File: src/rtl/regfile_burst_master_pkg.sv
// Shared definitions for the register-file burst master: bus width defaults,
// FSM state encodings and command direction codes.
package regfile_burst_master_pkg;

  localparam int RF_DATA_WIDTH = 24;
  localparam int RF_ADDR_DEPTH = 12;
  localparam int RF_LEN_W      = 12;

  typedef enum logic [2:0] {
    ST_IDLE  = 3'd0,
    ST_WRITE = 3'd1,
    ST_READ  = 3'd2,
    ST_DRAIN = 3'd3,
    ST_DONE  = 3'd4
  } state_t;

  localparam logic DIR_READ  = 1'b0;
  localparam logic DIR_WRITE = 1'b1;

endpackage

File: src/rtl/regfile_burst_master_rd_skid.sv
// Two-entry valid/ready buffer catching register-file read data one cycle
// after each issued read; reports occupancy back to the issue logic.
module regfile_burst_master_rd_skid
  import regfile_burst_master_pkg::*;
#(
  parameter int DATA_WIDTH = RF_DATA_WIDTH
) (
  input  logic                  clock,
  input  logic                  rst_n,
  input  logic                  push,
  input  logic [DATA_WIDTH-1:0] push_data,
  output logic                  rd_valid,
  input  logic                  rd_ready,
  output logic [DATA_WIDTH-1:0] rd_data,
  output logic [1:0]            occupancy
);

  logic [DATA_WIDTH-1:0] mem_q [2];
  logic                  wr_ptr_q;
  logic                  rd_ptr_q;
  logic [1:0]            count_q;
  logic                  pop;

  assign rd_valid  = (count_q != 2'd0);
  assign rd_data   = mem_q[rd_ptr_q];
  assign occupancy = count_q;
  assign pop       = rd_valid && rd_ready;

  always_ff @(posedge clock or negedge rst_n) begin
    if (!rst_n) begin
      mem_q[0] <= '0;
      mem_q[1] <= '0;
      wr_ptr_q <= 1'b0;
      rd_ptr_q <= 1'b0;
      count_q  <= 2'd0;
    end else begin
      if (push) begin
        mem_q[wr_ptr_q] <= push_data;
        wr_ptr_q        <= ~wr_ptr_q;
      end
      if (pop) rd_ptr_q <= ~rd_ptr_q;
      case ({push, pop})
        2'b10:   count_q <= count_q + 2'd1;
        2'b01:   count_q <= count_q - 2'd1;
        default: count_q <= count_q;
      endcase
    end
  end

endmodule

File: src/rtl/regfile_burst_master.sv
// Burst initiator for the register-file port: one command becomes a run of
// single-cycle accesses. Optional macro: RF_BURST_BOUNDS_CHECK_EN.
//
// state | meaning
// IDLE  | cmd_ready high, waiting for a burst command
// WRITE | one rf write per wr handshake until remaining reaches 0
// READ  | issuing rf reads while the skid buffer has room
// DRAIN | all reads issued, waiting for the buffer to empty
// DONE  | one-cycle done (and err) pulse
module regfile_burst_master
  import regfile_burst_master_pkg::*;
#(
  parameter int DATA_WIDTH = RF_DATA_WIDTH,
  parameter int ADDR_DEPTH = RF_ADDR_DEPTH,
  parameter int LEN_W      = RF_LEN_W
) (
  input  logic                  clock,
  input  logic                  rst_n,
  input  logic                  cmd_valid,
  output logic                  cmd_ready,
  input  logic                  cmd_write,
  input  logic [ADDR_DEPTH-1:0] cmd_addr,
  input  logic [LEN_W-1:0]      cmd_len,
  input  logic                  wr_valid,
  output logic                  wr_ready,
  input  logic [DATA_WIDTH-1:0] wr_data,
  output logic                  rd_valid,
  input  logic                  rd_ready,
  output logic [DATA_WIDTH-1:0] rd_data,
  output logic                  done,
  output logic                  err,
  output logic [ADDR_DEPTH-1:0] rf_address,
  output logic                  rf_en_write,
  output logic                  rf_en_read,
  output logic [DATA_WIDTH-1:0] rf_data_in,
  input  logic [DATA_WIDTH-1:0] rf_data_out
);

  state_t                state_q, state_d;
  logic [ADDR_DEPTH-1:0] cur_addr_q;
  logic [LEN_W-1:0]      remaining_q;
  logic                  in_flight_q;
  logic                  out_en_q;
  logic [1:0]            occupancy;
  logic [2:0]            occ_sum;
  logic [2:0]            occ_limit;
  logic                  cmd_fire;
  logic                  wr_fire;
  logic                  rd_pop;
  logic                  rd_issue;
  logic                  bounds_err;

  assign cmd_fire = cmd_valid && cmd_ready;
  assign wr_fire  = wr_valid && wr_ready;
  assign rd_pop   = rd_valid && rd_ready;

  // A word leaving the buffer this cycle frees its slot for a new issue,
  // which keeps reads at one word per cycle with rd_ready held high.
  assign occ_sum   = {1'b0, occupancy} + {2'b00, in_flight_q};
  assign occ_limit = 3'd2 + {2'b00, rd_pop};

`ifdef RF_BURST_BOUNDS_CHECK_EN
  localparam int SUM_W = ((ADDR_DEPTH > LEN_W) ? ADDR_DEPTH : LEN_W) + 1;
  logic [SUM_W-1:0] burst_end;
  logic             err_q;

  assign burst_end  = SUM_W'(cmd_addr) + SUM_W'(cmd_len);
  assign bounds_err = (burst_end > (SUM_W'(1) << ADDR_DEPTH));

  always_ff @(posedge clock or negedge rst_n) begin
    if (!rst_n)        err_q <= 1'b0;
    else if (cmd_fire) err_q <= bounds_err;
  end
`else
  assign bounds_err = 1'b0;
`endif

  always_ff @(posedge clock or negedge rst_n) begin
    if (!rst_n) state_q <= ST_IDLE;
    else        state_q <= state_d;
  end

  always_ff @(posedge clock or negedge rst_n) begin
    if (!rst_n) begin
      cur_addr_q  <= '0;
      remaining_q <= '0;
      in_flight_q <= 1'b0;
      out_en_q    <= 1'b0;
    end else begin
      out_en_q    <= 1'b1;
      in_flight_q <= rd_issue;
      if (cmd_fire) begin
        cur_addr_q  <= cmd_addr;
        remaining_q <= cmd_len;
      end else if (wr_fire || rd_issue) begin
        cur_addr_q  <= cur_addr_q + ADDR_DEPTH'(1);
        remaining_q <= remaining_q - LEN_W'(1);
      end
    end
  end

  always_comb begin
    state_d = state_q;
    case (state_q)
      ST_IDLE: begin
        if (cmd_fire) begin
          if ((cmd_len == '0) || bounds_err)  state_d = ST_DONE;
          else if (cmd_write == DIR_WRITE)    state_d = ST_WRITE;
          else                                state_d = ST_READ;
        end
      end
      ST_WRITE: if (wr_fire && (remaining_q == LEN_W'(1)))  state_d = ST_DONE;
      ST_READ:  if (rd_issue && (remaining_q == LEN_W'(1))) state_d = ST_DRAIN;
      ST_DRAIN: if (!in_flight_q && (occupancy == 2'd0))    state_d = ST_DONE;
      ST_DONE:  state_d = ST_IDLE;
      default:  state_d = ST_IDLE;
    endcase
  end

  always_comb begin
    cmd_ready   = 1'b0;
    wr_ready    = 1'b0;
    rd_issue    = 1'b0;
    done        = 1'b0;
    err         = 1'b0;
    rf_en_write = 1'b0;
    rf_en_read  = 1'b0;
    rf_address  = '0;
    rf_data_in  = '0;
    case (state_q)
      ST_IDLE:  cmd_ready = out_en_q;
      ST_WRITE: begin
        wr_ready    = (remaining_q != '0);
        rf_en_write = wr_valid && (remaining_q != '0);
      end
      ST_READ: begin
        rd_issue   = (remaining_q != '0) && (occ_sum < occ_limit);
        rf_en_read = rd_issue;
      end
      ST_DONE: begin
        done = 1'b1;
`ifdef RF_BURST_BOUNDS_CHECK_EN
        err  = err_q;
`endif
      end
      default: ;
    endcase
    if (rf_en_write || rf_en_read) rf_address = cur_addr_q;
    if (rf_en_write)               rf_data_in = wr_data;
  end

  regfile_burst_master_rd_skid #(
    .DATA_WIDTH (DATA_WIDTH)
  ) u_rd_skid (
    .clock     (clock),
    .rst_n     (rst_n),
    .push      (in_flight_q),
    .push_data (rf_data_out),
    .rd_valid  (rd_valid),
    .rd_ready  (rd_ready),
    .rd_data   (rd_data),
    .occupancy (occupancy)
  );

endmodule

File: config.mk
export PLATFORM = ihp-sg13g2
export DESIGN_NAME = regfile_burst_master
export DESIGN_NICKNAME = d
export VERILOG_FILES = /design/src/rtl/regfile_burst_master_pkg.sv /design/src/rtl/regfile_burst_master_rd_skid.sv /design/src/rtl/regfile_burst_master.sv
export SDC_FILE = /design/constraint.sdc
export NUM_CORES = 1
export LEC_CHECK = 0
export BUFFER_PORTS_ARGS = -buffer_cell sg13g2_buf_2
export CORE_UTILIZATION = 48
export CTS_CLUSTER_SIZE = 5
export DETAILED_ROUTE_END_ITERATION = 8
export GPL_ROUTABILITY_DRIVEN = 0
export PLACE_DENSITY = 0.83
export SLEW_MARGIN = 20
export SYNTH_ARGS = -nofsm -noshare
export SYNTH_HDL_FRONTEND = slang
export SYNTH_SLANG_ARGS = --single-unit
File: constraint.sdc
create_clock -name clock -period 1.2 [get_ports clock]
set_input_delay 0.24 -clock clock [delete_from_list [all_inputs] [get_ports clock]]
set_output_delay 0.24 -clock clock [all_outputs]
set_load 0.05 [all_outputs]
==> metrics.txt, run 1 <==
DRC=0; category of the critical setup timing path=reg2out; aggregate global routing overflow=0; CTS Hold Buffers Added=0; area leader, netlist=sg13g2_dfrbpq_1; PD cells=1275 mW/mm2; worst setup skew after layout=5.546 ps; max incr delay on CP=190 ps; global-route wire length before repair=27.89 mm; max-fanout violation count=1; final period utilization=135.8%; pin slew with the least headroom to its limit=216.8 ps; Metal2 Wirelength=11.28 mm; Worst Setup End Kind=output port; Die X-Extent=163.0 um; # fillers=600; maximum level of the CTS H-tree=4; Int Pwr=10.31 mW; mean cell area of the mapped netlist=19.04 um2; wire length on Metal4=1.080 mm; total nets after synthesis=491; via count of the first global-routing pass=4080; library cells used by synthesis=37; Startpoint Class=flip-flop; Peak VDD IR=0.01135 V; final setup margin=-430.0 ps; net switching share of the total power=32.20%; number of synthesis warnings=1; number of rows in the core area=33; Clk pwr share=11.8%; violated checks=fanout limit, setup timing; clock tree from TritonCTS=done; share of power burned in registers=39.0%; final layout net count=751; violation count after the first detailed-routing iteration=462; fraction of synthesized cell area taken by the top area cell type=50.47%; post-detailed-route count of antenna-violating nets=0; top post-synthesis cells by area=sg13g2_dfrbpq_1, sg13g2_mux2_1, sg13g2_and2_1, sg13g2_a21oi_1, sg13g2_xnor2_1; worst-case clock buffer depth=2; switching pwr=4.898 mW; portion of the post-synthesis area used by sequential elements=50.47%; slowest stage cell on the critical path=sg13g2_dfrbpq_2; height of the die=163.0 um; Global Route Metal4 Usage=0.3447%; DR WL/cell=28.64 um; starting utilization of the core area=49.36%; via/cell ratio=6.000; detailed placement HPWL=13.76 mm; antenna violations before repair=0; wire length on Metal3=7.281 mm; Metal2 demand-to-capacity share in global routing=25.35%; count of maximum capacitance violations=0; final count of pins violating max slew=0; leading cell type by number of instances after synthesis=sg13g2_dfrbpq_1; Final Routed Wirelength=19.64 mm; total power=15.21 mW; post-route cell area=0.01193 mm2; number of search-and-repair iterations in the first detailed-routing pass=4; post-layout utilization of the core=74.89%; Die Footprint=0.02656 mm2; post-route insts no fill=686; number of port buffers=143; result of the run=complete, but fails checks; data required time of the critical path=960 ps; synthesized cell area=0.007862 mm2; clock-pin slew on the worst setup and hold paths=40 ps; setup slack after placement=-143.7 ps; f_max=613.5 MHz; worst slew margin relative to its limit=91.35%; number of hold violations in the final report=0; Leak=389.5 nW; #FFs+latches synth=81; Worst EP arrival=1390 ps; time the worst path needs with I/O delays and setup=1630 ps; ranking of synthesized cells by instance count=sg13g2_dfrbpq_1, sg13g2_mux2_1, sg13g2_and2_1, sg13g2_a21oi_1, sg13g2_nand2_1; vias after detailed routing=4116; post-placement cell area=0.009676 mm2; buffer cell driving the clock tree root=sg13g2_buf_4; Area growth, synth to finish=51.72%; TritonCTS buffer count=17; Main synth FF type=sg13g2_dfrbpq_1; core outline area=0.01593 mm2; largest fanout on the critical path=7; pin count of the biggest net entering global routing=17; cell chain of the critical path=nor4_2 > nand4_1 > and2_2 > and2_2 > buf_4 > and2_2 > buf_8; post-synthesis cell count=413; cell total after placement=618; num tapcells=0; fraction of Metal3 tracks used by global routing=12.93%; Worst-Skew Late Latency=330 ps; combined global-route utilization of all metal layers=9.294%; number of sinks driven by the clock tree=81; antenna cells=0; unrepaired setup endpoints after global routing=true; worst min-delay path class=in2reg; fraction of final layout cells sized beyond drive strength 1=42.27%; combinational fraction of design power=49.2%; Top cell by count, worst path=sg13g2_and2_2; count of final setup violators=75; I/O Pins=145; busiest metal layer after global routing=Metal2
==> final timing paths <==
kind	slack (ps)	end	startpoint	cells past startpoint
min reg2reg	290	u_rd_skid.wr_ptr_q	u_rd_skid.wr_ptr_q	1
min	70	cur_addr_q[5]	cmd_addr[5]	3
min in group asynchronous	170	in_flight_q	rst_n	1
max	-430	rf_data_in[7]	remaining_q[9]	7
max in group asynchronous	670	u_rd_skid.mem_q[46]	rst_n	3
max reg2reg	-180	cur_addr_q[5]	remaining_q[9]	11
==> logic make-up (layout without fill, tap and decap cells) <==
family                    Yosys count  after routing  share of synthesized area [%]
AOI/OAI and AO/OA                  53             53                          6.529
DFF                                81             81                          50.47
other                               2              2                         0.1846
and+or+nand+nor                   141            141                          16.69
muxes                              73             73                          16.85
buffers and inverters              44            317                          5.770
xor gates and xnor gates           19             19                          3.508
==> power by group through the flow <==
stage          sequential, mW  clock, mW  combinational [mW]
3_3_place_gp             5.86          0                5.51
6_report                 5.93       1.79                7.49
3_5_place_dp             5.92          0                5.62
5_1_grt                  6.04       1.94                7.89
4_1_cts                  5.89       1.81                6.62
2_1_floorplan            5.82          0                4.26
==> worst max-delay path, delay by kind of cell (launching register included) <==
| kind | cells | cell delay, ps |
|---|---|---|
| buffers and inverters | 2 | 190 |
| and+or+nand+nor | 5 | 680 |
| DFF | 1 | 190 |
==> cells in the final DEF, fill, tap and decap left out, drive strengths merged <==
cell type	Yosys	final
buf	30	288
dfrbpq	81	81
mux2	73	73
and2	44	44
a21oi	31	31
inv	14	29
nand2	22	22
nor2	19	19
xnor2	17	17
o21ai	16	16
nand3	12	12
nor3	9	9
nor4	8	8
nand4	7	7
nand3b	6	6
and3	4	4
a22oi	4	4
or2	2	2
nand2b	2	2
xor2	2	2
or4	2	2
nor2b	2	2
a221oi	1	1
and4	1	1
or3	1	1
a21o	1	1
tielo	1	1
tiehi	1	1
==> metrics by stage <==
step | hold slack, ps | TNS [ps]
finish | 71.37 | -17610
global route | 54.26 | -25180
CTS | 59.76 | -16130
detailed placement | 276.9 | -6338
global placement | 277.0 | -4039
floorplan | 265.9 | -7660
==> registers in the layout, indices dropped and copies added (netlist names) <==
signal               count
u_rd_skid.mem_q         48
cur_addr_q              12
remaining_q             12
state_q                  3
u_rd_skid.occupancy      2
in_flight_q              1
out_en_q                 1
u_rd_skid.rd_ptr_q       1
u_rd_skid.wr_ptr_q       1
==> cell type report <==
class	instances	area, um2	share of cell area [%]
clock buffers	17	391.9	3.286
clock inverters	15	81.65	0.6845
inverters	14	88.91	0.7454
multi-input cells	286	3658	30.67
flip-flops and latches	81	3983	33.39
tie cells	2	14.52	0.1217
repair buffers	271	3710	31.11
==> layer usage <==
layer	part of all wire, %	vias up
Metal5	0.031	-
Metal4	5.5	2
Metal3	37	172
Metal2	57	1918
Metal1	-	2024
==> repair_timing <==
| action | CTS | global route |
|---|---|---|
| pin swaps | 29 | 29 |
| gates cloned | 0 | 0 |
| endpoints found under the hold margin | 0 | 0 |
| setup endpoints to repair | 83 | 91 |
| setup buffers | 16 | 26 |
| gates resized for setup | 142 | 74 |
(Power assumes the default switching activity.)
==> run 2: changes to the inputs <==
- SKIP_CTS_REPAIR_TIMING: unset -> 1
==> run 2 against run 1 <==
Worst setup slack got worse by 43 ps; largest power group unchanged; first-iteration DRC count shrank 55%; sequential cell count unchanged; die area stayed put; highest routed layer unchanged; largest cell class unchanged; critical path depth unchanged; power shrank 3.3%; maximum frequency down 2.6%; the run still ends with fanout limit, setup timing unresolved.
==> metrics.txt, run 2 (same netlist as run 1, synthesis figures left out) <==
Top cell by count, worst path=sg13g2_and2_2 (unchanged); worst min-delay path class=in2reg (unchanged); TritonCTS buffer count=17 (unchanged); number of flip-flops under the largest register name=48 (unchanged); wire length on Metal3=7.115 mm (was 7.281 mm); sum of buffers and inverters on the critical path=2 (unchanged); aggregate global routing overflow=0 (unchanged); # fillers=677 (was 600); count of final setup violators=70 (was 75); setup slack after placement=-143.7 ps (unchanged); Hold Path Origin=cmd_addr[5] (unchanged); total power=14.70 mW (was 15.21 mW); Sequential cell area=0.003981 mm2 (was 0.003983 mm2); unrepaired setup endpoints after global routing=true (unchanged); final period utilization=139.4% (was 135.8%); commonest cells after routing, fill and taps aside=sg13g2_buf_2, sg13g2_buf_1, sg13g2_dfrbpq_1 (was sg13g2_buf_2, sg13g2_buf_8, sg13g2_buf_1); final setup margin=-472.8 ps (was -430.0 ps); Startpoint Class=flip-flop (unchanged); via/cell ratio=5.831 (was 6.000); pin slew with the least headroom to its limit=218.4 ps (was 216.8 ps); category of the critical setup timing path=reg2out (unchanged); slowest stage cell on the critical path=sg13g2_dfrbpq_2 (unchanged); Worst-Skew Late Latency=330 ps (about the same); Metal2 Wirelength=11.11 mm (was 11.28 mm); data required time of the critical path=960 ps (about the same); f_max=597.8 MHz (was 613.5 MHz); cell total after placement=618 (unchanged); vias after detailed routing=3936 (was 4116); height of the die=163.0 um (unchanged); final layout net count=740 (was 751); violated checks=fanout limit, setup timing (unchanged); number of sinks driven by the clock tree=81 (unchanged); FF-to-FF Start=remaining_q[2] (was remaining_q[9]); worst reg-to-reg setup slack=-150 ps (was -180 ps); final count of pins violating max slew=0 (unchanged); num tapcells=0 (unchanged); largest register by flop count=u_rd_skid.mem_q (unchanged); via count of the first global-routing pass=3921 (was 4080); antenna cells=0 (unchanged); Worst Hold Margin=69.61 ps (was 71.37 ps); post-layout utilization of the core=71.61% (was 74.89%); Peak VDD IR=0.01691 V (was 0.01135 V); worst slew margin relative to its limit=91.29% (was 91.35%); count of maximum capacitance violations=0 (unchanged); I/O Pins=145 (unchanged); violation count after the first detailed-routing iteration=209 (was 462); core outline area=0.01593 mm2 (unchanged); fraction of final layout cells sized beyond drive strength 1=41.78% (was 42.27%); wire length on Metal4=467 um (was 1.080 mm); leading registers by flop count=u_rd_skid.mem_q (48), cur_addr_q (12), remaining_q (12) (unchanged); Area growth, synth to finish=45.07% (was 51.72%); Total Negative Setup Slacks=-18540 ps (was -17610 ps); worst-case clock buffer depth=2 (unchanged); starting utilization of the core area=49.36% (unchanged); number of search-and-repair iterations in the first detailed-routing pass=4 (unchanged); largest fanout on the critical path=5 (was 7); post-placement cell area=0.009676 mm2 (unchanged); number of rows in the core area=33 (unchanged); number of port buffers=143 (unchanged); global-route wire length before repair=25.74 mm (was 27.89 mm); post-detailed-route count of antenna-violating nets=0 (unchanged); buffer cell driving the clock tree root=sg13g2_buf_4 (unchanged); max-fanout violation count=1 (unchanged); antenna violations before repair=0 (unchanged); worst setup path startpoint=remaining_q[2] (was remaining_q[9]); max incr delay on CP=200 ps (was 190 ps); Worst Setup End Kind=output port (unchanged); clock-pin slew on the worst setup and hold paths=30 ps (was 40 ps); worst setup skew after layout=4.558 ps (was 5.546 ps); PD cells=1289 mW/mm2 (was 1275 mW/mm2); cell chain of the critical path=nor4_2 > nand4_1 > and2_2 > and2_2 > buf_2 > and2_2 > buf_4 (was nor4_2 > nand4_1 > and2_2 > and2_2 > buf_4 > and2_2 > buf_8); result of the run=complete, but fails checks (unchanged); number of hold violations in the final report=0 (unchanged); post-route insts no fill=675 (was 686); delay-heaviest family, CP=simple AND/OR/NAND/NOR gates (unchanged); time the worst path needs with I/O delays and setup=1673 ps (was 1630 ps); area of the multi-input gates=0.003658 mm2 (unchanged); Leak=396.8 nW (was 389.5 nW); commonest non-fill, non-tap cell in the layout=sg13g2_buf_2 (unchanged); DR WL/cell=27.71 um (was 28.64 um); pin count of the biggest net entering global routing=17 (unchanged); maximum level of the CTS H-tree=4 (unchanged); combined global-route utilization of all metal layers=8.505% (was 9.294%); Final Routed Wirelength=18.70 mm (was 19.64 mm); detailed placement HPWL=13.76 mm (unchanged); clock tree from TritonCTS=done (unchanged); post-route cell area=0.01141 mm2 (was 0.01193 mm2); Die X-Extent=163.0 um (unchanged); Worst EP arrival=1430 ps (was 1390 ps); DRC=0 (unchanged); Die Footprint=0.02656 mm2 (unchanged)
-- run 2: layout make-up --
cell class                      count  share of cell area (%)
Timing Repair Buffer              260                   28.06
Tie cell                            2                  0.1273
Multi-Input combinational cell    286                   32.07
Sequential cell                    81                   34.90
Clock buffer                       17                   3.436
Inverter                           14                  0.6841
Clock inverter                     15                  0.7159
-- run 2: path summary, 6_finish.rpt --
path | endpoint | cells past startpoint
max in group asynchronous | u_rd_skid.mem_q[15] | 3
min in group asynchronous | u_rd_skid.mem_q[38] | 1
setup reg to reg | cur_addr_q[2] | 10
setup / recovery | rf_data_in[11] | 7
hold / removal | cur_addr_q[5] | 3
hold reg to reg | u_rd_skid.wr_ptr_q | 1
-- run 2: tightest hold or removal path: cells and delay by family --
kind	cells	cell delay, ps
AO/OA/AOI/OAI	1	40
buffers and inverters	1	60
AND/OR/NAND/NOR	1	40
-- run 2: power by group --
group	switching [mW]	total (mW)	internal (mW)
sequential	0.523	5.94	5.42
clock	0.741	1.78	1.04
combinational	3.50	6.98	3.48
-- run 2: metal layers --
metal	share of wire, %	track usage [%]	up-vias
Metal3	38	12.57	100
Metal4	2.5	0.05171	2
Metal2	59	22.51	1833
Metal1	-	-	2001
Metal5	0.037	0	-
==> run 3: changes to the inputs <==
==> constraint.sdc (replaced) <==
create_clock -name clock -period 1.2 [get_ports clock]
set_input_delay 0.12 -clock clock [delete_from_list [all_inputs] [get_ports clock]]
set_output_delay 0.12 -clock clock [all_outputs]
set_load 0.05 [all_outputs]
==> run 3 against run 2 <==
The flow finishes with violations (hold timing, fanout limit, setup timing); sequential cell count unchanged; combinational power shrank 3.7%; critical path depth stayed put; clock power hardly changed; sequential share of layout area down 1.7 points; clock skew hardly changed; power decreased by 1.6%; critical endpoint is now rf_data_in[0].
==> metrics.txt, run 3 (same netlist as run 1, synthesis figures left out) <==
result of the run=complete, but fails checks (unchanged); violated checks=hold timing, fanout limit, setup timing (was fanout limit, setup timing); count of maximum capacitance violations=0 (unchanged); Worst Setup End Kind=output port (unchanged); Worst-Skew Late Latency=330 ps (about the same); maximum level of the CTS H-tree=4 (unchanged); setup slack after placement=-132.7 ps (was -143.7 ps); commonest non-fill, non-tap cell in the layout=sg13g2_buf_2 (unchanged); antenna cells=0 (unchanged); data required time of the critical path=1080 ps (was 960 ps); delay-heaviest family, CP=simple AND/OR/NAND/NOR gates (unchanged); clock tree from TritonCTS=done (unchanged); number of search-and-repair iterations in the first detailed-routing pass=4 (unchanged); Peak VDD IR=0.008464 V (was 0.01691 V); via count of the first global-routing pass=3979 (was 3921); share of power burned in registers=41.1% (was 40.4%); Final Routed Wirelength=20.19 mm (was 18.70 mm); number of hold violations in the final report=1 (was 0); height of the die=163.0 um (unchanged); via/cell ratio=5.858 (was 5.831); worst min-delay path class=in2reg (unchanged); unrepaired setup endpoints after global routing=true (unchanged); net switching share of the total power=33.14% (was 32.42%); combined global-route utilization of all metal layers=8.833% (was 8.505%); combinational fraction of design power=46.4% (was 47.5%); PD cells=1205 mW/mm2 (was 1289 mW/mm2); Worst Hold Margin=-0.9990 ps (was 69.61 ps); fraction of final layout cells sized beyond drive strength 1=40.28% (was 41.78%); max incr delay on CP=190 ps (was 200 ps); vias after detailed routing=4130 (was 3936); commonest cells after routing, fill and taps aside=sg13g2_buf_2, sg13g2_buf_8, sg13g2_mux2_1, sg13g2_dfrbpq_1, sg13g2_buf_1 (was sg13g2_buf_2, sg13g2_buf_1, sg13g2_dfrbpq_1); pin count of the biggest net entering global routing=17 (unchanged); buffer cell driving the clock tree root=sg13g2_buf_4 (unchanged); Startpoint Class=flip-flop (unchanged); number of sinks driven by the clock tree=81 (unchanged); Clk pwr share=12.4% (was 12.1%); Worst EP arrival=1460 ps (was 1430 ps); Leak=383.0 nW (was 396.8 nW); number of port buffers=143 (unchanged); worst slew margin relative to its limit=88.88% (was 91.29%); switching pwr=4.796 mW (was 4.768 mW); final setup margin=-381.8 ps (was -472.8 ps); largest register by flop count=u_rd_skid.mem_q (unchanged); DR WL/cell=28.64 um (was 27.71 um); final period utilization=131.8% (was 139.4%); core outline area=0.01593 mm2 (unchanged); pin slew with the least headroom to its limit=278.9 ps (was 218.4 ps); number of rows in the core area=33 (unchanged); worst setup skew after layout=5.038 ps (was 4.558 ps); worst-case clock buffer depth=2 (unchanged); leading registers by flop count=u_rd_skid.mem_q (48), cur_addr_q (12), remaining_q (12) (unchanged); post-detailed-route count of antenna-violating nets=0 (unchanged); aggregate global routing overflow=0 (unchanged); number of flip-flops under the largest register name=48 (unchanged); max-fanout violation count=1 (unchanged); Int Pwr=9.675 mW (was 9.936 mW); worst reg-to-reg setup slack=-230 ps (was -150 ps); I/O Pins=145 (unchanged); global-route wire length before repair=26.76 mm (was 25.74 mm); category of the critical setup timing path=reg2out (unchanged); final layout net count=770 (was 740); detailed placement HPWL=13.95 mm (was 13.76 mm); cell chain of the critical path=nor4_2 > nand4_1 > and2_2 > and2_2 > buf_8 > and2_1 > buf_8 (was nor4_2 > nand4_1 > and2_2 > and2_2 > buf_2 > and2_2 > buf_4); count of final setup violators=56 (was 70); slowest stage cell on the critical path=sg13g2_dfrbpq_2 (unchanged); sum of buffers and inverters on the critical path=2 (unchanged); clock-pin slew on the worst setup and hold paths=40 ps (was 30 ps); num tapcells=0 (unchanged); time the worst path needs with I/O delays and setup=1582 ps (was 1673 ps); DRC=0 (unchanged); starting utilization of the core area=49.36% (unchanged); Area growth, synth to finish=52.71% (was 45.07%); violation count after the first detailed-routing iteration=312 (was 209); Die Footprint=0.02656 mm2 (unchanged); Die X-Extent=163.0 um (unchanged); antenna violations before repair=0 (unchanged); f_max=632.2 MHz (was 597.8 MHz); largest fanout on the critical path=8 (was 5); final count of pins violating max slew=0 (unchanged); TritonCTS buffer count=17 (unchanged)
-- run 3: cell type report --
class,count,area (um2)
inverter,14,76.20
fill,612,3921
sequential,81,3983
clock inverter,15,81.65
timing repair buffer,290,3825
tie,2,14.52
multi-input combinational,286,3634
clock buffer,17,391.9
-- run 3: per-layer routing --
layer	track usage [%]	vias up	wire length (um)
Metal2	23.23	1946	11880
Metal5	0	-	18
Metal4	0	2	620
Metal3	13.21	109	7665
Metal1	-	2073	-
-- run 3: power by group through the flow --
stage	registers [mW]	logic, mW	clock network (mW)
after global routing	6.04	7.08	1.95
after CTS	5.91	5.63	1.82
after global placement	5.87	5.45	0
after floorplan	5.82	4.21	0
after detailed placement	5.94	5.59	0
final	5.95	6.72	1.80
-- run 3: worst paths after layout --
check | from | endpoint | cells after the start
min reg2reg | u_rd_skid.wr_ptr_q | u_rd_skid.wr_ptr_q | 1
max reg2reg | remaining_q[8] | cur_addr_q[10] | 11
max in group asynchronous | rst_n | u_rd_skid.mem_q[32] | 3
max | remaining_q[8] | rf_data_in[0] | 7
min in group asynchronous | rst_n | remaining_q[8] | 2
min | rf_data_out[17] | u_rd_skid.mem_q[41] | 2
-- run 3: metrics by stage --
step / utilization (%) / instances / TNS (ps) / power, mW / instance area (um2)
after floorplan: - / 413 / -4173 / 10.03 / 8083
after global placement: 60.50 / 609 / -18.83 / 11.32 / 9636
after detailed placement: 60.50 / 609 / -2776 / 11.53 / 9636
after CTS: 63.48 / 641 / -18750 / 13.36 / 10110
after global routing: 75.38 / 705 / -19870 / 15.07 / 12010
final: 75.38 / 705 / -14550 / 14.47 / 12010
